**src/rtl/rename_regfile_pkg.sv**
```systemverilog
// Shared constants for the rename register file slice.
package rename_regfile_pkg;
    localparam int DATA_W_DEF   = 32;
    localparam int TAG_W_DEF    = 4;
    localparam int NUM_REGS_DEF = 32;
    localparam int NUM_SRC_DEF  = 2;
    localparam int IDX_W_DEF    = $clog2(NUM_REGS_DEF);

    localparam logic TRUE  = 1'b1;
    localparam logic FALSE = 1'b0;
endpackage

```
**src/rtl/rename_regfile_rf_src_read.sv**
```systemverilog
// Per-source operand resolution: zero reg, commit forward, rename wait, or value.
module rf_src_read
    import rename_regfile_pkg::*;
#(
    parameter int DATA_W = DATA_W_DEF,
    parameter int TAG_W  = TAG_W_DEF,
    parameter int IDX_W  = IDX_W_DEF
) (
    input  logic [IDX_W-1:0]  rs_i,
    input  logic [DATA_W-1:0] value_i,
    input  logic              busy_i,
    input  logic [TAG_W-1:0]  tag_i,
    input  logic              cm_valid_i,
    input  logic [IDX_W-1:0]  cm_rd_i,
    input  logic [TAG_W-1:0]  cm_tag_i,
    input  logic [DATA_W-1:0] cm_data_i,
    output logic [DATA_W-1:0] v_o,
    output logic [TAG_W-1:0]  q_o,
    output logic              qv_o
);

    logic fwd;

    assign fwd = cm_valid_i && (cm_rd_i == rs_i) &&
                 (!busy_i || (tag_i == cm_tag_i));

    always_comb begin
        v_o  = '0;
        q_o  = '0;
        qv_o = FALSE;
        if (rs_i != '0) begin
            if (fwd) begin
                v_o = cm_data_i;
            end else begin
                v_o = value_i;
                if (busy_i) begin
                    qv_o = TRUE;
                    q_o  = tag_i;
                end
            end
        end
    end

endmodule

```
**src/rtl/rename_regfile.sv**
```systemverilog
// Architectural register file with rename status, commit forwarding
// and a registered operand bundle towards the reservation station.
module rename_regfile
    import rename_regfile_pkg::*;
#(
    parameter int NUM_REGS = NUM_REGS_DEF,
    parameter int DATA_W   = DATA_W_DEF,
    parameter int TAG_W    = TAG_W_DEF,
    parameter int NUM_SRC  = NUM_SRC_DEF,
    parameter int IDX_W    = $clog2(NUM_REGS)
) (
    input  logic                      clk,
    input  logic                      rst,
    input  logic                      rdy,
    input  logic                      disp_valid,
    output logic                      disp_ready,
    input  logic [IDX_W-1:0]          disp_rd,
    input  logic [TAG_W-1:0]          disp_tag,
    input  logic [NUM_SRC*IDX_W-1:0]  disp_rs,
    output logic                      out_valid,
    input  logic                      out_ready,
    output logic [TAG_W-1:0]          out_tag,
    output logic [NUM_SRC*DATA_W-1:0] out_v,
    output logic [NUM_SRC*TAG_W-1:0]  out_q,
    output logic [NUM_SRC-1:0]        out_qv,
    input  logic                      cm_valid,
    input  logic [IDX_W-1:0]          cm_rd,
    input  logic [TAG_W-1:0]          cm_tag,
    input  logic [DATA_W-1:0]         cm_data,
    input  logic                      flush
);

    logic [DATA_W-1:0] value_q [NUM_REGS];
    logic [DATA_W-1:0] value_d [NUM_REGS];
    logic [TAG_W-1:0]  tag_q   [NUM_REGS];
    logic [TAG_W-1:0]  tag_d   [NUM_REGS];
    logic [NUM_REGS-1:0] busy_q, busy_d;

    logic                      out_valid_q, out_valid_d;
    logic [TAG_W-1:0]          out_tag_q, out_tag_d;
    logic [NUM_SRC*DATA_W-1:0] out_v_q, out_v_d;
    logic [NUM_SRC*TAG_W-1:0]  out_q_q, out_q_d;
    logic [NUM_SRC-1:0]        out_qv_q, out_qv_d;

    logic [NUM_SRC*DATA_W-1:0] src_v;
    logic [NUM_SRC*TAG_W-1:0]  src_q;
    logic [NUM_SRC-1:0]        src_qv;

    logic fire;
    logic cm_we;
    logic disp_we;

    assign disp_ready = !rst && rdy && !flush && (!out_valid_q || out_ready);
    assign fire       = disp_valid && disp_ready;
    assign cm_we      = cm_valid && (cm_rd != '0);
    assign disp_we    = fire && (disp_rd != '0);

    // Sources see the mapping from before this instruction's own rd rename.
    for (genvar k = 0; k < NUM_SRC; k++) begin : g_src
        logic [IDX_W-1:0] rs;
        assign rs = disp_rs[k*IDX_W +: IDX_W];

        rf_src_read #(
            .DATA_W (DATA_W),
            .TAG_W  (TAG_W),
            .IDX_W  (IDX_W)
        ) u_rd (
            .rs_i       (rs),
            .value_i    (value_q[rs]),
            .busy_i     (busy_q[rs]),
            .tag_i      (tag_q[rs]),
            .cm_valid_i (cm_valid),
            .cm_rd_i    (cm_rd),
            .cm_tag_i   (cm_tag),
            .cm_data_i  (cm_data),
            .v_o        (src_v[k*DATA_W +: DATA_W]),
            .q_o        (src_q[k*TAG_W +: TAG_W]),
            .qv_o       (src_qv[k])
        );
    end

    always_comb begin
        value_d = value_q;
        tag_d   = tag_q;
        busy_d  = busy_q;
        if (cm_we) begin
            value_d[cm_rd] = cm_data;
            if (tag_q[cm_rd] == cm_tag) begin
                busy_d[cm_rd] = FALSE;
            end
        end
        // A same-rd dispatch overrides the commit's busy clear.
        if (disp_we) begin
            busy_d[disp_rd] = TRUE;
            tag_d[disp_rd]  = disp_tag;
        end
        if (flush) begin
            busy_d = '0;
        end
    end

    always_comb begin
        out_valid_d = out_valid_q;
        out_tag_d   = out_tag_q;
        out_v_d     = out_v_q;
        out_q_d     = out_q_q;
        out_qv_d    = out_qv_q;
        if (flush) begin
            out_valid_d = FALSE;
            out_v_d     = '0;
            out_q_d     = '0;
            out_qv_d    = '0;
        end else if (fire) begin
            out_valid_d = TRUE;
            out_tag_d   = disp_tag;
            out_v_d     = src_v;
            out_q_d     = src_q;
            out_qv_d    = src_qv;
        end else if (out_valid_q && out_ready) begin
            out_valid_d = FALSE;
        end
    end

    always_ff @(posedge clk) begin
        if (rst) begin
            for (int i = 0; i < NUM_REGS; i++) begin
                value_q[i] <= '0;
                tag_q[i]   <= '0;
            end
            busy_q      <= '0;
            out_valid_q <= FALSE;
            out_tag_q   <= '0;
            out_v_q     <= '0;
            out_q_q     <= '0;
            out_qv_q    <= '0;
        end else if (rdy) begin
            value_q     <= value_d;
            tag_q       <= tag_d;
            busy_q      <= busy_d;
            out_valid_q <= out_valid_d;
            out_tag_q   <= out_tag_d;
            out_v_q     <= out_v_d;
            out_q_q     <= out_q_d;
            out_qv_q    <= out_qv_d;
        end
    end

    assign out_valid = out_valid_q;
    assign out_tag   = out_tag_q;
    assign out_v     = out_v_q;
    assign out_q     = out_q_q;
    assign out_qv    = out_qv_q;

endmodule
```
**config.mk**
```make
export PLATFORM = ihp-sg13g2
export DESIGN_NAME = rename_regfile
export DESIGN_NICKNAME = d
export VERILOG_FILES = /design/src/rtl/rename_regfile_pkg.sv /design/src/rtl/rename_regfile_rf_src_read.sv /design/src/rtl/rename_regfile.sv
export SDC_FILE = /design/constraint.sdc
export NUM_CORES = 2
export LEC_CHECK = 0
export BUFFER_PORTS_ARGS = -buffer_cell sg13g2_buf_2
export CORE_MARGIN = 17
export CORE_UTILIZATION = 25
export DETAILED_ROUTE_END_ITERATION = 10
export SETUP_SLACK_MARGIN = 0.3
export SLEW_MARGIN = 10
export SYNTH_ARGS = -nofsm -noshare
export SYNTH_HDL_FRONTEND = slang
export SYNTH_SLANG_ARGS = --single-unit
```
**constraint.sdc**
```tcl
create_clock -name clk -period 4.8 [get_ports clk]
set_input_delay 0.96 -clock clk [delete_from_list [all_inputs] [get_ports clk]]
set_output_delay 0.96 -clock clk [all_outputs]
set_load 0.03 [all_outputs]
```
==> flow_metrics.tcl <==
set metrics [dict create \
    ys_seq_area_frac 0.449 \
    wl_um 372000 \
    start_util 0.251 \
    max-cap-violations 0 \
    crit_start "disp_rs[2]" \
    tightest_slew_ps 875 \
    rows 193 \
    ant_nets 0 \
    fin_nets 9256 \
    worstPathRequired_ps 5110 \
    synth-seq-cells 1227 \
    failed_checks "max-fanout violations" \
    drtPass1Iterations 5 \
    drv_fanout 1 \
    root_buffer "buf_16" \
    fin_tns_setup_ps 0 \
    hpwl_um 292000 \
    drcViolationCount 0 \
    synth_top_cell_by_area "dfrbpq_1" \
    die_h_um 766 \
    finalHoldViolations 0 \
    cpPeakStageDelay_ps 320 \
    num_vias 62725 \
    clk_pin_slew_worst_paths_ps 20 \
    portBuffers 146 \
    crit_top_cell "buf_1" \
    clk_latency_ps 460 \
    grt-ovfl-total 0 \
    clock_sink_count 1227 \
    ios 147 \
    crit_end "out_v[2]$_SDFFE_PP0P_" \
    cts_resized 0 \
    instances_no_fill 9197 \
    final-max-slew-violation-count 0 \
    synth_area_leaders "dfrbpq_1 45%, mux4_1 18%, nand2_1 13%" \
    coreArea_um2 533000 \
    layout_common_cells "2375 x nand2_1, 1227 x dfrbpq_1, 1227 x tiehi, 1166 x a21oi_1, 974 x buf_1" \
    fillers 35187 \
    rrSetupSlack_ps 2390 \
    drive_gt1_frac 0.0504 \
    leakage_nw 24500 \
    hp-class "reg2reg" \
    cts_made_buffers 203 \
    power_mw 25.4 \
    post-route-period-util 0.724 \
    min_period_ps 3480 \
    regArea_um2 60100 \
    first_global_vias 61260 \
    grt_antenna_before_repair 7 \
    grt_use_total 0.0788 \
    netlist_area_um2 134000 \
    r2r-start "tag_q[64]$_SDFFE_PP0P_" \
    crit_cells 13 \
    rr_endpoint "out_v[1]$_SDFFE_PP0P_" \
    crit_path_cell_trace "buf_2 > buf_2 > buf_1 > buf_1 > buf_1 > buf_1 > buf_1 > mux4_1 > mux4_1 > o21ai_1 > nor2_1 > a221oi_1 > nand3_1" \
    rr_worst_depth 12 \
    grt_start_max_net_pins 17 \
    synth.avg_cell_area_um2 17.7 \
    cts_hold_buf 0 \
    slowest_stage "buf_1" \
    cts.path.max_buffers 4 \
    n_tap_cell 0 \
    p_per_area_nw_per_um2 167 \
    viasPerCell 6.82 \
    multi_input_area_um2 63700 \
    slew_headroom 0.651 \
    cp.arrival_ps 3790 \
    wl_per_cell_um 40.4 \
    hold_ws_ps 285 \
    final_common_cell "nand2_1" \
    grt_pass1_wl_um 527000 \
    clock.fmax_mhz 288 \
    cts_tree "done" \
    rsz0062_at_grt "no" \
    yosysWarningCount 1 \
    drtIter0Drc 5108 \
    die-area_um2 586000 \
    area_delta_synth_final_pct 13.6 \
    max-vdd-ir-drop_mv 10.4 \
    die_w_um 766 \
    crit_buf_inv 7 \
    status "finished with violations" \
    h-tree-depth 5 \
    synth.top_cell.area_share 0.449 \
    cp_max_fo 8 \
    place_ws_ps 925 \
    startpoint_type "input port" \
    cts_setup_buffers 0 \
    place.gp.congestion 0.553 \
    dpl.cell_count 8984 \
    path_class "in2reg" \
    setup_violations 0 \
    end_kind "flip-flop" \
    fin_skew_ps 20.4 \
    synth_cell_types 40 \
    synthCells 7571 \
    crit_family "buffers and inverters" \
    setup_slack_ps 1320 \
]
==> Yosys cell counts <==
cell type     n
nor4_1        5
or4_1         2
a21oi_2       2
mux4_1      638
buf_16        9
or3_1         2
nand2b_1     99
and4_1        1
and2_1       37
buf_1       519
inv_4         1
nor4_2        5
nand3_1      70
nor2_2        4
buf_8        38
xnor2_1      12
xor2_1        8
nor2_1      133
buf_2       384
and3_1        7
nor3_2        3
o21ai_1     143
tiehi         1
nand2_1    2375
mux2_1      142
buf_4        65
nor2b_2       4
a21oi_1    1166
a21o_1        4
nor2b_1      29
nand3b_1     33
a22oi_1     111
a221oi_1     64
or2_1        42
inv_2         3
dfrbpq_1   1227
inv_1       102
nand2_2       3
nand4_1      37
nor3_1       41
==> where the power goes <==
group | total (mW) | internal [mW] | switching (mW)
clock | 9.77 | 6.37 | 3.38
combinational | 1.65 | 0.759 | 0.890
sequential | 13.9 | 13.9 | 0.0278
total | 25.4 | 21.0 | 4.29
==> worst register-to-register path: stages (launching register included) <==
cell	delay, ps
dfrbpq_1	240
mux2_1	130
or2_1	70
nand4_1	140
a221oi_1	310
a21oi_2	130
nor4_2	290
nand2_2	230
buf_1	190
buf_1	170
buf_1	190
nand3b_1	80
nand3_1	90
==> how the worst min path moves through the flow <==
stage / end / startpoint / cells after the start / slack, ps
after floorplan: busy_q[0]$_SDFFE_PP0P_ / busy_q[0]$_SDFFE_PP0P_ / 1 / 260
after global placement: out_q[5]$_SDFFE_PP0P_ / out_q[5]$_SDFFE_PP0P_ / 2 / 270
after detailed placement: out_v[52]$_SDFFE_PP0P_ / out_v[52]$_SDFFE_PP0P_ / 2 / 280
after CTS: out_v[52]$_SDFFE_PP0P_ / out_v[52]$_SDFFE_PP0P_ / 2 / 280
after global routing: out_v[57]$_SDFFE_PP0P_ / out_v[57]$_SDFFE_PP0P_ / 2 / 300
final: out_q[6]$_SDFFE_PP0P_ / out_q[6]$_SDFFE_PP0P_ / 2 / 280
==> kinds of logic (layout without fill, tap and decap cells) <==
| group | count (synthesis) | after routing | share of synthesized area |
|---|---|---|---|
| other cells | 1 | 1230 | 0.0000542 |
| xor+xnor | 20 | 20 | 0.00217 |
| buf+inv | 1121 | 1518 | 0.0753 |
| compound gates | 1490 | 1490 | 0.105 |
| mux | 780 | 780 | 0.201 |
| flops | 1227 | 1227 | 0.449 |
| simple gates | 2932 | 2932 | 0.167 |
==> registers in the layout, summed over array words and instances (netlist names) <==
| signal | cells |
|---|---|
| out_qv | 2 |
| out_v | 64 |
| tag_q | 124 |
| value_q | 992 |
| out_q | 8 |
| out_tag | 4 |
| out_valid | 1 |
| busy_q | 32 |
==> per-stage QoR <==
stage	util	area [um2]
after floorplan	-	143000
after global routing	0.285	152000
after detailed placement	0.267	143000
final	0.285	152000
after CTS	0.285	152000
after global placement	0.267	143000
==> area by class of cell <==
class / count / area share
antenna: 3 / 0.000107
clock buffer: 210 / 0.0626
timing repair buffer: 1202 / 0.0607
multi-input combinational: 5222 / 0.419
inverter: 106 / 0.00387
sequential: 1227 / 0.395
tie: 1227 / 0.0586
==> layer usage <==
metal | wire length (um) | vias up | track usage | share of wire
Metal1 | - | 29817 | - | -
Metal2 | 179000 | 30052 | 0.187 | 0.48
Metal3 | 160000 | 2802 | 0.122 | 0.43
Metal4 | 32600 | 54 | 0.0125 | 0.088
Metal5 | 684 | - | 0.000313 | 0.0018
Note: power is estimated with default switching activity, not from simulation.
